--- config.mk ---
export PLATFORM = asap7
export DESIGN_NAME = axis_fifo_flat
export DESIGN_NICKNAME = d
export VERILOG_FILES = /design/src/rtl/axis_fifo_if.sv /design/src/rtl/axis_fifo.sv /design/src/flat_wrapper.sv
export SDC_FILE = /design/constraint.sdc
export NUM_CORES = 1
export LEC_CHECK = 0
export BUFFER_PORTS_ARGS = -buffer_cell BUFx2_ASAP7_75t_R
export CORE_ASPECT_RATIO = 0.6
export CORE_MARGIN = 1.2
export CORE_UTILIZATION = 55
export CORNER = TC
export DETAILED_ROUTE_END_ITERATION = 7
export GPL_ROUTABILITY_DRIVEN = 1
export PLACE_DENSITY = 0.74
export SYNTH_ARGS = -nofsm -noshare
export SYNTH_HDL_FRONTEND = slang
export SYNTH_SLANG_ARGS = --single-unit
--- constraint.sdc ---
# times in ps, capacitances in fF
create_clock -name clk -period 829 [get_ports clk]
set_input_delay 41.45 -clock clk [delete_from_list [all_inputs] [get_ports clk]]
set_output_delay 41.45 -clock clk [all_outputs]
set_load 5 [all_outputs]
--- src/rtl/axis_fifo_if.sv ---
// AXI-Stream bundle carrying tdata/tkeep/tlast/tuser/tid/tdest with valid/ready.
// The producer side uses the master modport; the consumer side uses the slave modport.
interface axis_fifo_if #(
    parameter int DATA_WIDTH = 32,
    parameter int KEEP_WIDTH = DATA_WIDTH / 8,
    parameter int USER_WIDTH = 1,
    parameter int ID_WIDTH   = 1,
    parameter int DEST_WIDTH = 1
);
    logic [DATA_WIDTH-1:0] tdata;
    logic [KEEP_WIDTH-1:0] tkeep;
    logic                  tlast;
    logic [USER_WIDTH-1:0] tuser;
    logic [ID_WIDTH-1:0]   tid;
    logic [DEST_WIDTH-1:0] tdest;
    logic                  tvalid;
    logic                  tready;

    modport master (output tdata, tkeep, tlast, tuser, tid, tdest, tvalid, input tready);
    modport slave  (input tdata, tkeep, tlast, tuser, tid, tdest, tvalid, output tready);
endinterface

--- src/rtl/axis_fifo.sv ---
// AXIS FIFO with output register, optional store-and-forward and oversize-frame drop.
// First beat visible two edges after its write (or its frame's tlast); tready = !full, forced high while sinking a dropped frame.
module axis_fifo #(
    parameter int DATA_WIDTH    = 32,
    parameter int KEEP_WIDTH    = DATA_WIDTH / 8,
    parameter int USER_WIDTH    = 1,
    parameter int ID_WIDTH      = 1,
    parameter int DEST_WIDTH    = 1,
    parameter int DEPTH         = 16,
    parameter int FRAME_FIFO    = 0,
    parameter int DROP_OVERSIZE = 0
) (
    input  logic                   clk,
    input  logic                   rst,
    axis_fifo_if.slave             s_axis,
    axis_fifo_if.master            m_axis,
    output logic [$clog2(DEPTH):0] occupancy,
    output logic                   overflow,
    output logic                   frame_dropped
);
    localparam int AW      = $clog2(DEPTH);
    localparam int PW      = AW + 1;
    localparam bit FRAME_EN = (FRAME_FIFO != 0);
    localparam bit DROP_EN  = (FRAME_FIFO != 0) && (DROP_OVERSIZE != 0);

    typedef struct packed {
        logic [DATA_WIDTH-1:0] data;
        logic [KEEP_WIDTH-1:0] keep;
        logic                  last;
        logic [USER_WIDTH-1:0] user;
        logic [ID_WIDTH-1:0]   id;
        logic [DEST_WIDTH-1:0] dest;
    } beat_t;

    typedef enum logic {ST_IDLE, ST_DROP} wr_state_e;

    beat_t     mem_q [DEPTH];
    beat_t     in_beat;
    beat_t     out_q, out_d;
    wr_state_e state_q, state_d;
    logic [AW:0] wr_q, wr_d, rd_q, rd_d, cm_q, cm_d;
    logic [AW:0] occ, unc;
    logic      out_vld_q, out_vld_d;
    logic      ovf_q, ovf_d, fdrop_q, fdrop_d;
    logic      full, oversize, s_rdy, s_acc, mem_we, readable, ld;

    always_comb begin
        in_beat = '{data: s_axis.tdata, keep: s_axis.tkeep, last: s_axis.tlast,
                    user: s_axis.tuser, id: s_axis.tid, dest: s_axis.tdest};
    end

    // Write side: the occupancy seen by the producer includes the output register.
    always_comb begin
        occ      = (wr_q - rd_q) + PW'(out_vld_q);
        unc      = wr_q - cm_q;
        full     = (occ == PW'(DEPTH));
        oversize = DROP_EN && (state_q == ST_IDLE) && full && (unc == PW'(DEPTH));
        s_rdy    = rst && ((state_q == ST_DROP) || oversize || !full);
        s_acc    = s_axis.tvalid && s_rdy;

        wr_d     = wr_q;
        cm_d     = cm_q;
        state_d  = state_q;
        ovf_d    = 1'b0;
        fdrop_d  = 1'b0;
        mem_we   = 1'b0;

        case (state_q)
            ST_IDLE: begin
                if (s_acc) begin
                    if (oversize) begin
                        // Frame can never fit: rewind to the last committed frame and sink the rest.
                        wr_d  = cm_q;
                        ovf_d = 1'b1;
                        if (s_axis.tlast) begin
                            fdrop_d = 1'b1;
                        end else begin
                            state_d = ST_DROP;
                        end
                    end else begin
                        mem_we = 1'b1;
                        wr_d   = wr_q + PW'(1);
                        if (s_axis.tlast) begin
                            cm_d = wr_q + PW'(1);
                        end
                    end
                end
            end
            ST_DROP: begin
                if (s_acc) begin
                    ovf_d = 1'b1;
                    if (s_axis.tlast) begin
                        fdrop_d = 1'b1;
                        state_d = ST_IDLE;
                    end
                end
            end
            default: state_d = ST_IDLE;
        endcase

        if (!FRAME_EN) begin
            cm_d = wr_d;
        end
    end

    // Read side: the output register refills whenever it is empty or being drained.
    always_comb begin
        readable  = (cm_q != rd_q);
        ld        = readable && (!out_vld_q || m_axis.tready);
        rd_d      = rd_q + PW'(ld);
        out_vld_d = ld || (out_vld_q && !m_axis.tready);
        out_d     = ld ? mem_q[rd_q[AW-1:0]] : out_q;
    end

    always_ff @(posedge clk) begin
        if (mem_we) begin
            mem_q[wr_q[AW-1:0]] <= in_beat;
        end
    end

    always_ff @(posedge clk) begin
        if (!rst) begin
            state_q   <= ST_IDLE;
            wr_q      <= '0;
            rd_q      <= '0;
            cm_q      <= '0;
            out_vld_q <= 1'b0;
            out_q     <= '0;
            ovf_q     <= 1'b0;
            fdrop_q   <= 1'b0;
        end else begin
            state_q   <= state_d;
            wr_q      <= wr_d;
            rd_q      <= rd_d;
            cm_q      <= cm_d;
            out_vld_q <= out_vld_d;
            out_q     <= out_d;
            ovf_q     <= ovf_d;
            fdrop_q   <= fdrop_d;
        end
    end

    assign s_axis.tready = s_rdy;
    assign m_axis.tvalid = out_vld_q;
    assign m_axis.tdata  = out_q.data;
    assign m_axis.tkeep  = out_q.keep;
    assign m_axis.tlast  = out_q.last;
    assign m_axis.tuser  = out_q.user;
    assign m_axis.tid    = out_q.id;
    assign m_axis.tdest  = out_q.dest;
    assign occupancy     = occ;
    assign overflow      = ovf_q;
    assign frame_dropped = fdrop_q;
endmodule

--- src/flat_wrapper.sv ---
// flat-port wrapper written by rule: the top's interface ports become plain ports
module axis_fifo_flat 
#(
    parameter int DATA_WIDTH    = 32,
    parameter int KEEP_WIDTH    = DATA_WIDTH / 8,
    parameter int USER_WIDTH    = 1,
    parameter int ID_WIDTH      = 1,
    parameter int DEST_WIDTH    = 1,
    parameter int DEPTH         = 16,
    parameter int FRAME_FIFO    = 0,
    parameter int DROP_OVERSIZE = 0
)
  (clk, rst, occupancy, overflow, frame_dropped, s_axis_tdata, s_axis_tkeep, s_axis_tlast, s_axis_tuser, s_axis_tid, s_axis_tdest, s_axis_tvalid, s_axis_tready, m_axis_tdata, m_axis_tkeep, m_axis_tlast, m_axis_tuser, m_axis_tid, m_axis_tdest, m_axis_tvalid, m_axis_tready);
  axis_fifo_if #(.DATA_WIDTH(DATA_WIDTH), .KEEP_WIDTH(KEEP_WIDTH), .USER_WIDTH(USER_WIDTH), .ID_WIDTH(ID_WIDTH), .DEST_WIDTH(DEST_WIDTH)) s_axis_i ();
  axis_fifo_if #(.DATA_WIDTH(DATA_WIDTH), .KEEP_WIDTH(KEEP_WIDTH), .USER_WIDTH(USER_WIDTH), .ID_WIDTH(ID_WIDTH), .DEST_WIDTH(DEST_WIDTH)) m_axis_i ();
  input  logic clk;
  input  logic rst;
  output logic [$clog2(DEPTH):0] occupancy;
  output logic overflow;
  output logic frame_dropped;
  input wire logic [$bits(s_axis_i.tdata)-1:0] s_axis_tdata;
  input wire logic [$bits(s_axis_i.tkeep)-1:0] s_axis_tkeep;
  input wire logic [$bits(s_axis_i.tlast)-1:0] s_axis_tlast;
  input wire logic [$bits(s_axis_i.tuser)-1:0] s_axis_tuser;
  input wire logic [$bits(s_axis_i.tid)-1:0] s_axis_tid;
  input wire logic [$bits(s_axis_i.tdest)-1:0] s_axis_tdest;
  input wire logic [$bits(s_axis_i.tvalid)-1:0] s_axis_tvalid;
  output wire logic [$bits(s_axis_i.tready)-1:0] s_axis_tready;
  output wire logic [$bits(m_axis_i.tdata)-1:0] m_axis_tdata;
  output wire logic [$bits(m_axis_i.tkeep)-1:0] m_axis_tkeep;
  output wire logic [$bits(m_axis_i.tlast)-1:0] m_axis_tlast;
  output wire logic [$bits(m_axis_i.tuser)-1:0] m_axis_tuser;
  output wire logic [$bits(m_axis_i.tid)-1:0] m_axis_tid;
  output wire logic [$bits(m_axis_i.tdest)-1:0] m_axis_tdest;
  output wire logic [$bits(m_axis_i.tvalid)-1:0] m_axis_tvalid;
  input wire logic [$bits(m_axis_i.tready)-1:0] m_axis_tready;
  assign s_axis_i.tdata = s_axis_tdata;
  assign s_axis_i.tkeep = s_axis_tkeep;
  assign s_axis_i.tlast = s_axis_tlast;
  assign s_axis_i.tuser = s_axis_tuser;
  assign s_axis_i.tid = s_axis_tid;
  assign s_axis_i.tdest = s_axis_tdest;
  assign s_axis_i.tvalid = s_axis_tvalid;
  assign s_axis_tready = s_axis_i.tready;
  assign m_axis_tdata = m_axis_i.tdata;
  assign m_axis_tkeep = m_axis_i.tkeep;
  assign m_axis_tlast = m_axis_i.tlast;
  assign m_axis_tuser = m_axis_i.tuser;
  assign m_axis_tid = m_axis_i.tid;
  assign m_axis_tdest = m_axis_i.tdest;
  assign m_axis_tvalid = m_axis_i.tvalid;
  assign m_axis_i.tready = m_axis_tready;
  axis_fifo #(.DATA_WIDTH(DATA_WIDTH), .KEEP_WIDTH(KEEP_WIDTH), .USER_WIDTH(USER_WIDTH), .ID_WIDTH(ID_WIDTH), .DEST_WIDTH(DEST_WIDTH), .DEPTH(DEPTH), .FRAME_FIFO(FRAME_FIFO), .DROP_OVERSIZE(DROP_OVERSIZE)) u_core (.clk(clk), .rst(rst), .s_axis(s_axis_i), .m_axis(m_axis_i), .occupancy(occupancy), .overflow(overflow), .frame_dropped(frame_dropped));
endmodule
==> results of run 1 <==
-- synthesized netlist by cell type, drive strengths merged --
cell type / count / area [sq um]
AO32: 1 / 0.117
AOI21: 162 / 18.9
OAI21: 4 / 0.467
AND2: 20 / 1.75
AOI221: 1 / 0.204
OR4: 1 / 0.102
AO21: 292 / 25.5
OR3: 205 / 17.9
BUF: 367 / 27.9
NOR2: 4 / 0.350
OA21: 367 / 37.5
XNOR2: 9 / 1.46
NAND3: 2 / 0.321
MAJ: 1 / 0.131
OR2: 2 / 0.175
AO211: 2 / 0.467
INV: 380 / 16.6
AND5: 1 / 0.117
NAND2: 695 / 60.8
OR5: 4 / 0.467
DFFHQN: 694 / 202
AND4: 4 / 0.408
AOI211: 1 / 0.175
AND3: 208 / 18.2
AO22: 1 / 0.131
FA: 1 / 0.204
XOR2: 6 / 0.962
OA211: 361 / 42.1
-- logic make-up (layout without fill, tap and decap cells) --
| group | count (synthesis) | after routing |
|---|---|---|
| AOI/OAI and AO/OA | 1192 | 1192 |
| xor gates and xnor gates | 15 | 15 |
| adders and majority gates | 2 | 2 |
| buffers and inverters | 747 | 623 |
| DFF | 694 | 694 |
| and+or+nand+nor | 1146 | 1146 |
-- timing repair --
item	CTS	global route
setup endpoints to repair	0	0
hold buffers	45	0
gates resized for setup	0	0
hold endpoints to repair	590	0
setup buffers	0	0
-- layout by cell type (no fill, tap or decap), types with 2 or more instances in the layout --
cell type / n
AOI21x1_ASAP7_75t_R: 162
XNOR2x2_ASAP7_75t_R: 8
OA21x2_ASAP7_75t_R: 367
DFFHQNx2_ASAP7_75t_R: 2
BUFx3_ASAP7_75t_R: 22
OR3x1_ASAP7_75t_R: 205
BUFx2_ASAP7_75t_R: 142
INVx5_ASAP7_75t_R: 2
BUFx6f_ASAP7_75t_R: 21
BUFx10_ASAP7_75t_R: 7
BUFx16f_ASAP7_75t_R: 32
AND2x2_ASAP7_75t_R: 20
DFFHQNx1_ASAP7_75t_R: 690
AO211x2_ASAP7_75t_R: 2
AO21x2_ASAP7_75t_R: 8
NAND3x1_ASAP7_75t_R: 2
XOR2x2_ASAP7_75t_R: 6
OAI21x1_ASAP7_75t_R: 4
AND4x1_ASAP7_75t_R: 4
NOR2x1_ASAP7_75t_R: 4
BUFx8_ASAP7_75t_R: 5
OR2x2_ASAP7_75t_R: 2
NAND2x1_ASAP7_75t_R: 695
DFFHQNx3_ASAP7_75t_R: 2
INVx3_ASAP7_75t_R: 5
OR5x1_ASAP7_75t_R: 4
INVx1_ASAP7_75t_R: 377
AO21x1_ASAP7_75t_R: 284
BUFx24_ASAP7_75t_R: 2
AND3x1_ASAP7_75t_R: 208
OA211x2_ASAP7_75t_R: 361
BUFx4f_ASAP7_75t_R: 6
-- stage by stage --
| step | power (mW) | utilization, % | setup WS [ps] | instance area (sq um) | cells |
|---|---|---|---|---|---|
| 2_1_floorplan | 2.14 | - | 314 | 476 | 3796 |
| 3_3_place_gp | 2.24 | 54.9 | 221 | 466 | 3773 |
| 3_5_place_dp | 2.25 | 54.9 | 212 | 466 | 3773 |
| 4_1_cts | 2.93 | 57.0 | 210 | 485 | 3880 |
| 5_1_grt | 3.00 | 57.0 | 175 | 485 | 3880 |
| 6_report | 2.93 | 57.0 | 173 | 485 | 3880 |
-- flip-flops by register name, indices dropped and copies added, names as in the netlist --
| signal | flops |
|---|---|
| u_core.mem_q | 640 |
| u_core.m_axis.tdata | 32 |
| u_core.rd_q | 5 |
| u_core.wr_q | 5 |
| u_core.m_axis.tkeep | 4 |
| u_core.frame_dropped | 1 |
| u_core.m_axis.tdest | 1 |
| u_core.m_axis.tid | 1 |
| u_core.m_axis.tlast | 1 |
| u_core.m_axis.tuser | 1 |
| u_core.m_axis.tvalid | 1 |
| u_core.overflow | 1 |
| u_core.state_q | 1 |
-- path summary, 6_finish.rpt --
path,start,to,slack (ps),cells past startpoint
setup / recovery,u_core.rd_q[2],u_core.mem_q[5][25],173,9
hold / removal,s_axis_tdata[21],u_core.mem_q[15][29],7,3
setup reg to reg,u_core.rd_q[2],u_core.mem_q[5][25],173,9
hold reg to reg,u_core.mem_q[7][10],u_core.mem_q[7][10],65,2
-- power by group --
| group | leakage [nW] | internal [mW] | total, mW | switching [mW] |
|---|---|---|---|---|
| sequential | 151 | 1.21 | 1.29 | 0.0856 |
| combinational | 304 | 0.455 | 0.931 | 0.476 |
| clock | 22.7 | 0.363 | 0.708 | 0.345 |
-- metal layers --
layer | up-vias | global-route usage [%] | wire, um
M7 | - | 0.0601 | 6
M6 | 2 | 0.0905 | 15
M5 | 7 | 1.77 | 219
M4 | 218 | 2.30 | 1350
M3 | 2267 | 23.3 | 4940
M2 | 18300 | 33.9 | 4500
M1 | 12400 | - | -
-- final cells by class --
class                   count  area (sq um)  area share [%]
multi-input cells        2355           229            47.3
clock buffers              56          14.3            2.95
flip-flops and latches    694           202            41.8
well taps                 208          6.07            1.25
clock inverters             6         0.787           0.162
inverters                 380          16.7            3.45
repair buffers            181          15.2            3.13
-- worst max-delay path: stages (launching register included) --
cell                  delay (ps)
DFFHQNx2_ASAP7_75t_R         128
INVx3_ASAP7_75t_R             58
OAI21x1_ASAP7_75t_R           35
AOI221x1_ASAP7_75t_R          38
OR5x1_ASAP7_75t_R             52
NAND2x1_ASAP7_75t_R           57
AOI211x1_ASAP7_75t_R          64
BUFx6f_ASAP7_75t_R            70
AOI21x1_ASAP7_75t_R           32
AO21x1_ASAP7_75t_R            24
==> flow_metrics.py, run 1 <==
metrics = {
    "cts": {
        "cts_made_buffers": 35,
        "cts_tree": "done",
        "sinks_on_the_clock_net": 694,
        "worstSkewPairLatency_ps": 98,
        "clkSlewWorstSetupHoldPaths_ps": 21,
        "clk_root_buffer_cell": "BUFx8_ASAP7_75t_R",
        "clk_path_buf_depth": 3,
        "h_tree_lvl_count": 2,
    },
    "outcome": {
        "violated_checks": "slew limit",
        "outcome": "finished with violations",
    },
    "yosys": {
        "synth_simple_gate_area_share_pct": 21.1,
        "number_of_storage_elements_in_the_synthesis_netlist": 694,
        "synthesis.area_per_instance_sq_um": 0.125,
        "dominant_combinational_cell_family_by_area_after_synthesis": "compound AO/OA/AOI/OAI gates",
        "synth_nets": 3841,
        "synthesized_area_fraction_occupied_by_ao_oa_aoi_and_oai_cells_pct": 26.4,
        "netlist_area_sq_um": 476,
        "post_synth_xor_area_fraction_pct": 0.509,
        "synthAdderAreaFrac_pct": 0.0705,
        "post_synth_num_cell_types": 32,
        "synth_seq_area_share_pct": 42.5,
        "number_of_instances_in_the_synthesized_netlist": 3796,
        "ys.warnings.count": 1,
    },
    "drt": {
        "detail_route.iter0.violations": 848,
        "drt_pre_antenna_iters": 4,
        "vias": 33200,
        "average_vias_per_placed_instance": 8.55,
        "detail-route-antenna-nets": 0,
        "totalWireLength_um": 11000,
        "drc": 0,
        "avgRoutedWirePerCell_um": 2.84,
    },
    "sta": {
        "finalCritPeriodShare_pct": 79.1,
        "totalNegativeSetupSlack_ps": 0,
        "crit_path_time_final_ps": 656,
        "setup_viol": 0,
        "worst_pin_slew_ps": 387,
        "fin_hold_ws_ps": 6.60,
        "hold_violations": 0,
        "setup_repair_after_global_routing_missed_its_margin": "false",
        "slew-limit-headroom_pct": -21.0,
        "max_freq_mhz": 1520,
        "skew_ps": 10.6,
        "timing_max_transition_violations_final": 128,
    },
    "die": {
        "die_area_sq_um": 1020,
        "fp.coreArea_sq_um": 850,
        "starting_utilization_of_the_core_area_pct": 56.0,
        "chipWidth_um": 40.4,
        "die_y_um": 25.2,
        "boundaryPins": 93,
        "rows": 83,
    },
    "critical_path": {
        "critPathLaunchType": "flop",
        "critPathRequiredTime_ps": 911,
        "critical_path_arrival_ps": 738,
        "path_max_fanout": 88,
        "classification_of_the_worst_setup_path": "reg2reg",
        "critPathCaptureType": "flop",
    },
    "cells_and_area": {
        "final_layout_size_suffix_gt1_share_pct": 27.9,
        "antenna_cells_inserted": 0,
        "nNetsFinal": 3692,
        "area_growth_pct": 1.83,
        "final.fill_count": 4395,
    },
    "job": {
        "max_cap_viol_count": 0,
    },
    "power": {
        "irDropWorstVdd_v": 0.00385,
        "pwr_density_cell_nw_per_um2": 6050,
        "leakage_nw": 478,
    },
    "global_routing": {
        "grt_pass1_wl_um": 16200,
        "grt_use_total_pct": 12.5,
        "grt_overflow": 0,
        "pin_count_of_the_biggest_net_entering_global_routing": 195,
        "via_count_of_the_first_global_routing_pass": 27500,
    },
    "place": {
        "gpl.final_weighted_congestion": 0.547,
        "io_buffer_count": 92,
        "detailed_place_hpwl_um": 5890,
    },
    "worst_hold_path": {
        "min-delay-path-class": "in2reg",
    },
}
No activity file was read; power rests on OpenSTA's default activity.
==> run 2: changes to the inputs <==
--- a/config.mk
+++ b/config.mk
@@ -12,7 +12,7 @@
 export CORNER = TC
 export DETAILED_ROUTE_END_ITERATION = 7
 export GPL_ROUTABILITY_DRIVEN = 1
-export PLACE_DENSITY = 0.74
+export PLACE_DENSITY = 0.77
 export SYNTH_ARGS = -nofsm -noshare
 export SYNTH_HDL_FRONTEND = slang
 export SYNTH_SLANG_ARGS = --single-unit
==> constraint.sdc (replaced) <==
# times in ps, capacitances in fF
create_clock -name clk -period 600 [get_ports clk]
set_input_delay 30 -clock clk [delete_from_list [all_inputs] [get_ports clk]]
set_output_delay 30 -clock clk [all_outputs]
set_load 5 [all_outputs]
==> run 2 against run 1 <==
Register-to-register slack got worse by 120 ps; clock power rose by 35%; the flow still finishes with violations (slew limit); highest routed layer is now M6; die area did not move; combinational power rose by 41%.
==> flow_metrics.py, run 2 (synthesis gave the netlist of run 1 again) <==
metrics = {
    "critical_path": {
        "cp_cell_sequence": "BUFx3 > XNOR2x2 > XNOR2x2 > INVx1 > OR5x1 > NAND2x1 > BUFx3 > NAND2x1 > AND2x2 > BUFx2",
        "critPathLaunchType": "flop",
        "critical_path_arrival_ps": 525,
        "classification_of_the_worst_setup_path": "reg2out",
        "worst_path_slowest_cell": "BUFx3_ASAP7_75t_R",
        "critPathTopFamily": "buffers and inverters",
        "worst-path-buf-inv": 4,
        "path_max_fanout": 50,
        "critPathRequiredTime_ps": 570,
        "worst_path_largest_cell_delay_ps": 77,
        "critPathCaptureType": "output pin",
    },
    "sta": {
        "finalCritPeriodShare_pct": 92.6,
        "totalNegativeSetupSlack_ps": 0,
        "timing_max_transition_violations_final": 14,
        "setup_repair_after_global_routing_missed_its_margin": "false",
        "skew_ps": 12.9,
        "slew-limit-headroom_pct": -1.16,
        "hold_violations": 0,
        "final_critical_path_setup_slack_ps": 44.5,
        "crit_path_time_final_ps": 555,
        "setup_viol": 0,
        "worst_pin_slew_ps": 324,
        "max_freq_mhz": 1800,
        "fin_hold_ws_ps": 3.49,
    },
    "global_routing": {
        "grt_overflow": 0,
        "grt_use_total_pct": 12.8,
        "via_count_of_the_first_global_routing_pass": 28600,
        "grt_pass1_wl_um": 16600,
        "pin_count_of_the_biggest_net_entering_global_routing": 149,
    },
    "place": {
        "io_buffer_count": 92,
        "gpl.final_weighted_congestion": 0.557,
        "placed_cells": 3800,
        "detailed_place_hpwl_um": 6160,
        "dp_worst_setup_slack_ps": 74.8,
    },
    "cts": {
        "clk_path_buf_depth": 3,
        "clk_root_buffer_cell": "BUFx8_ASAP7_75t_R",
        "worstSkewPairLatency_ps": 102,
        "h_tree_lvl_count": 2,
        "clkSlewWorstSetupHoldPaths_ps": 21,
        "cts_made_buffers": 35,
        "sinks_on_the_clock_net": 694,
        "cts_tree": "done",
        "ctsResizeCount": 0,
    },
    "cells_and_area": {
        "mostFrequentLayoutCell": "NAND2x1_ASAP7_75t_R",
        "most-common-layout-cells": "NAND2x1_ASAP7_75t_R, DFFHQNx1_ASAP7_75t_R, INVx1_ASAP7_75t_R",
        "fin_cells": 3998,
        "largest_register_ff_count": 640,
        "final_layout_size_suffix_gt1_share_pct": 30.2,
        "area_growth_pct": 3.85,
        "antenna_cells_inserted": 0,
        "nNetsFinal": 3809,
    },
    "die": {
        "starting_utilization_of_the_core_area_pct": 56.0,
        "die_y_um": 25.2,
        "fp.coreArea_sq_um": 850,
        "rows": 83,
        "chipWidth_um": 40.4,
        "boundaryPins": 93,
        "die_area_sq_um": 1020,
    },
    "drt": {
        "drt_pre_antenna_iters": 4,
        "detail_route.iter0.violations": 894,
        "avgRoutedWirePerCell_um": 2.82,
        "drc": 0,
        "detail-route-antenna-nets": 0,
        "average_vias_per_placed_instance": 8.59,
        "totalWireLength_um": 11300,
        "vias": 34400,
    },
    "outcome": {
        "outcome": "finished with violations",
        "violated_checks": "slew limit",
    },
    "worst_hold_path": {
        "min-delay-path-class": "in2reg",
    },
    "power": {
        "leakage_nw": 492,
        "pwr_density_cell_nw_per_um2": 8200,
        "irDropWorstVdd_v": 0.00638,
    },
    "job": {
        "max_cap_viol_count": 0,
    },
}
==> run 2: tightest hold or removal path: stages <==
cell                delay (ps)
BUFx2_ASAP7_75t_R           15
BUFx2_ASAP7_75t_R           17
BUFx2_ASAP7_75t_R           22
AND3x1_ASAP7_75t_R          17
AO21x1_ASAP7_75t_R          17
==> run 2: stage by stage <==
stage	util, %	area, sq um	total power, mW
floorplan	-	476	2.96
global placement	55.3	470	3.11
detailed placement	55.3	470	3.12
CTS	58.2	494	4.04
global route	58.2	494	4.14
finish	58.2	494	4.05
==> run 2: path summary, 6_finish.rpt <==
path	startpoint	endpoint	slack [ps]	depth (start not counted)
setup / recovery	u_core.rd_q[0]	s_axis_tready	45	10
hold / removal	s_axis_tdata[28]	u_core.mem_q[11][36]	3	5
setup reg to reg	u_core.rd_q[0]	u_core.mem_q[13][29]	55	10
hold reg to reg	u_core.mem_q[11][36]	u_core.mem_q[11][36]	65	2
==> run 2: area by class of cell <==
cell class / instances / area (sq um)
Fill cell: 4356 / 355
Clock inverter: 13 / 1.46
Timing Repair Buffer: 298 / 25.4
Sequential cell: 694 / 202
Inverter: 380 / 16.7
Tap cell: 208 / 6.07
Multi-Input combinational cell: 2355 / 229
Clock buffer: 50 / 13.0
==> run 2: where the power goes <==
part	leakage (nW)	internal, mW	switching [mW]
Sequential	151	1.67	0.115
Clock	21.7	0.465	0.490
Combinational	320	0.644	0.669
==> run 2: repair_timing <==
action	in CTS	in global routing
setup buffers	0	0
hold buffers	133	2
endpoints found under the hold margin	650	2
==> run 2: routing by layer <==
metal / routed length [um] / global-route usage (%) / vias to the layer above
M2: 4400 / 34.7 / 18900
M3: 4990 / 23.5 / 2661
M7: 0 / 0 / -
M4: 1710 / 2.96 / 180
M1: - / - / 12600
M6: 3 / 0 / 0
M5: 158 / 1.35 / 4
==> run 3: changes to the inputs <==
--- a/config.mk
+++ b/config.mk
@@ -6,7 +6,6 @@
 export NUM_CORES = 1
 export LEC_CHECK = 0
 export BUFFER_PORTS_ARGS = -buffer_cell BUFx2_ASAP7_75t_R
-export CORE_ASPECT_RATIO = 0.6
 export CORE_MARGIN = 1.2
 export CORE_UTILIZATION = 55
 export CORNER = TC
==> run 3 against run 2 <==
The flow finishes with violations (slew limit, setup timing); final cell count is 1.5% higher; largest cell class unchanged; via count is 2.3% lower; critical path depth shrank 3; sequential share of layout area is 0.20 points lower; register-to-register slack got worse by 250 ps; combinational power about the same; critical endpoint is now u_core.m_axis.tdata[19]; die area down 0.46%.
==> flow_metrics.py, run 3 (synthesis gave the netlist of run 1 again) <==
metrics = {
    "outcome": {
        "outcome": "finished with violations",
        "violated_checks": "slew limit, setup timing",
    },
    "cts": {
        "clk_path_buf_depth": 3,
        "clk_root_buffer_cell": "BUFx8_ASAP7_75t_R",
        "worstSkewPairLatency_ps": 97,
        "cts_tree": "done",
        "sinks_on_the_clock_net": 694,
        "h_tree_lvl_count": 2,
        "cts_made_buffers": 38,
        "ctsResizeCount": 0,
        "clkSlewWorstSetupHoldPaths_ps": 23,
        "post-cts-setup-buffer-count": 0,
    },
    "sta": {
        "totalNegativeSetupSlack_ps": -2875,
        "crit_path_time_final_ps": 800,
        "finalCritPeriodShare_pct": 133,
        "setup_repair_after_global_routing_missed_its_margin": "false",
        "timing_max_transition_violations_final": 447,
        "max_freq_mhz": 1250,
        "final_critical_path_setup_slack_ps": -200,
        "setup_viol": 25,
        "worst_pin_slew_ps": 829,
        "skew_ps": 11.2,
        "hold_violations": 0,
        "slew-limit-headroom_pct": -159,
        "fin_hold_ws_ps": 3.40,
    },
    "cells_and_area": {
        "antenna_cells_inserted": 0,
        "nNetsFinal": 3800,
        "largest_register_ff_count": 640,
        "mostFrequentLayoutCell": "NAND2x1_ASAP7_75t_R",
        "most-common-layout-cells": "NAND2x1_ASAP7_75t_R, DFFHQNx1_ASAP7_75t_R, INVx1_ASAP7_75t_R",
        "area_growth_pct": 4.36,
        "final.fill_count": 4432,
        "final_layout_size_suffix_gt1_share_pct": 30.1,
        "fin_cells": 4056,
        "stdcell_area_sq_um": 497,
        "finish.utilization_pct": 58.1,
    },
    "drt": {
        "vias": 33500,
        "avgRoutedWirePerCell_um": 2.64,
        "totalWireLength_um": 10700,
        "detail-route-antenna-nets": 0,
        "drt_pre_antenna_iters": 7,
        "detail_route.iter0.violations": 720,
        "average_vias_per_placed_instance": 8.27,
        "drc": 0,
    },
    "die": {
        "chipWidth_um": 31.8,
        "rows": 108,
        "fp.coreArea_sq_um": 855,
        "die_area_sq_um": 1010,
        "starting_utilization_of_the_core_area_pct": 55.7,
        "boundaryPins": 93,
        "die_y_um": 31.8,
    },
    "critical_path": {
        "r2r_setup_slack_ps": -200,
        "critPathLaunchType": "flop",
        "critPathRequiredTime_ps": 686,
        "classification_of_the_worst_setup_path": "reg2reg",
        "critPathCaptureType": "flop",
        "path_max_fanout": 208,
        "critical_path_arrival_ps": 885,
    },
    "place": {
        "detailed_place_hpwl_um": 5620,
        "dp_worst_setup_slack_ps": 49.0,
        "io_buffer_count": 92,
        "dpl-instance-area_sq_um": 471,
        "gpl.final_weighted_congestion": 0.562,
        "placed_cells": 3857,
    },
    "global_routing": {
        "via_count_of_the_first_global_routing_pass": 28800,
        "grt_overflow": 0,
        "grt_pass1_wl_um": 16100,
        "pin_count_of_the_biggest_net_entering_global_routing": 209,
        "grt_use_total_pct": 12.4,
    },
    "worst_hold_path": {
        "min-delay-path-class": "in2reg",
    },
    "power": {
        "irDropWorstVdd_v": 0.00466,
        "pwr_density_cell_nw_per_um2": 8350,
        "total_power_after_layout_mw": 4.14,
        "leakage_nw": 492,
    },
    "job": {
        "max_cap_viol_count": 0,
    },
}
==> run 3: cell count changes in the layout (fill, tap and decap cells not counted) <==
| cell | delta |
|---|---|
| INVx8_ASAP7_75t_R | -2 |
| INVx3_ASAP7_75t_R | -5 |
| BUFx2_ASAP7_75t_R | +2 |
| BUFx10_ASAP7_75t_R | +3 |
| BUFx3_ASAP7_75t_R | +1 |
| BUFx4f_ASAP7_75t_R | -1 |
| INVx5_ASAP7_75t_R | -1 |
| BUFx6f_ASAP7_75t_R | -7 |
| BUFx16f_ASAP7_75t_R | +5 |
==> run 3: worst paths after layout <==
path,from,endpoint,depth (start not counted)
worst min register to register,u_core.mem_q[3][18],u_core.mem_q[3][18],2
worst max-delay path,u_core.rd_q[1],u_core.m_axis.tdata[19],7
worst min-delay path,s_axis_tdata[27],u_core.mem_q[11][35],5
worst max register to register,u_core.rd_q[1],u_core.m_axis.tdata[19],7
==> run 3: report_power, final <==
part | internal, mW | switching (mW)
registers | 1.67 | 0.113
clock network | 0.554 | 0.487
logic | 0.662 | 0.658
total | 2.89 | 1.26
==> run 3: timing repair <==
action                     CTS  global route
hold endpoints to repair   644             0
hold buffers               129             0
setup endpoints to repair    0             0
==> run 3: layout make-up <==
| class | count | area, sq um | area share [%] |
|---|---|---|---|
| repair buffers | 286 | 23.8 | 4.80 |
| inverters | 380 | 16.7 | 3.36 |
| clock buffers | 65 | 16.0 | 3.21 |
| flip-flops and latches | 694 | 202 | 40.8 |
| clock inverters | 5 | 0.700 | 0.141 |
| multi-input cells | 2355 | 229 | 46.1 |
| well taps | 271 | 7.90 | 1.59 |
==> run 3: metal layers <==
metal	vias to the layer above	GRT usage, %	wire, um
M1	12600	-	-
M5	2	1.55	185
M7	-	0	0
M4	152	2.32	1270
M6	0	0	0
M2	18600	30.3	3990
M3	2191	26.0	5250
==> run 3: critical path: stages, from the launching register on <==
cell                  delay [ps]
DFFHQNx3_ASAP7_75t_R          71
BUFx3_ASAP7_75t_R             65
BUFx10_ASAP7_75t_R            65
OA211x2_ASAP7_75t_R          207
OR3x1_ASAP7_75t_R             36
AND3x1_ASAP7_75t_R            19
OR3x1_ASAP7_75t_R             33
OA211x2_ASAP7_75t_R           39
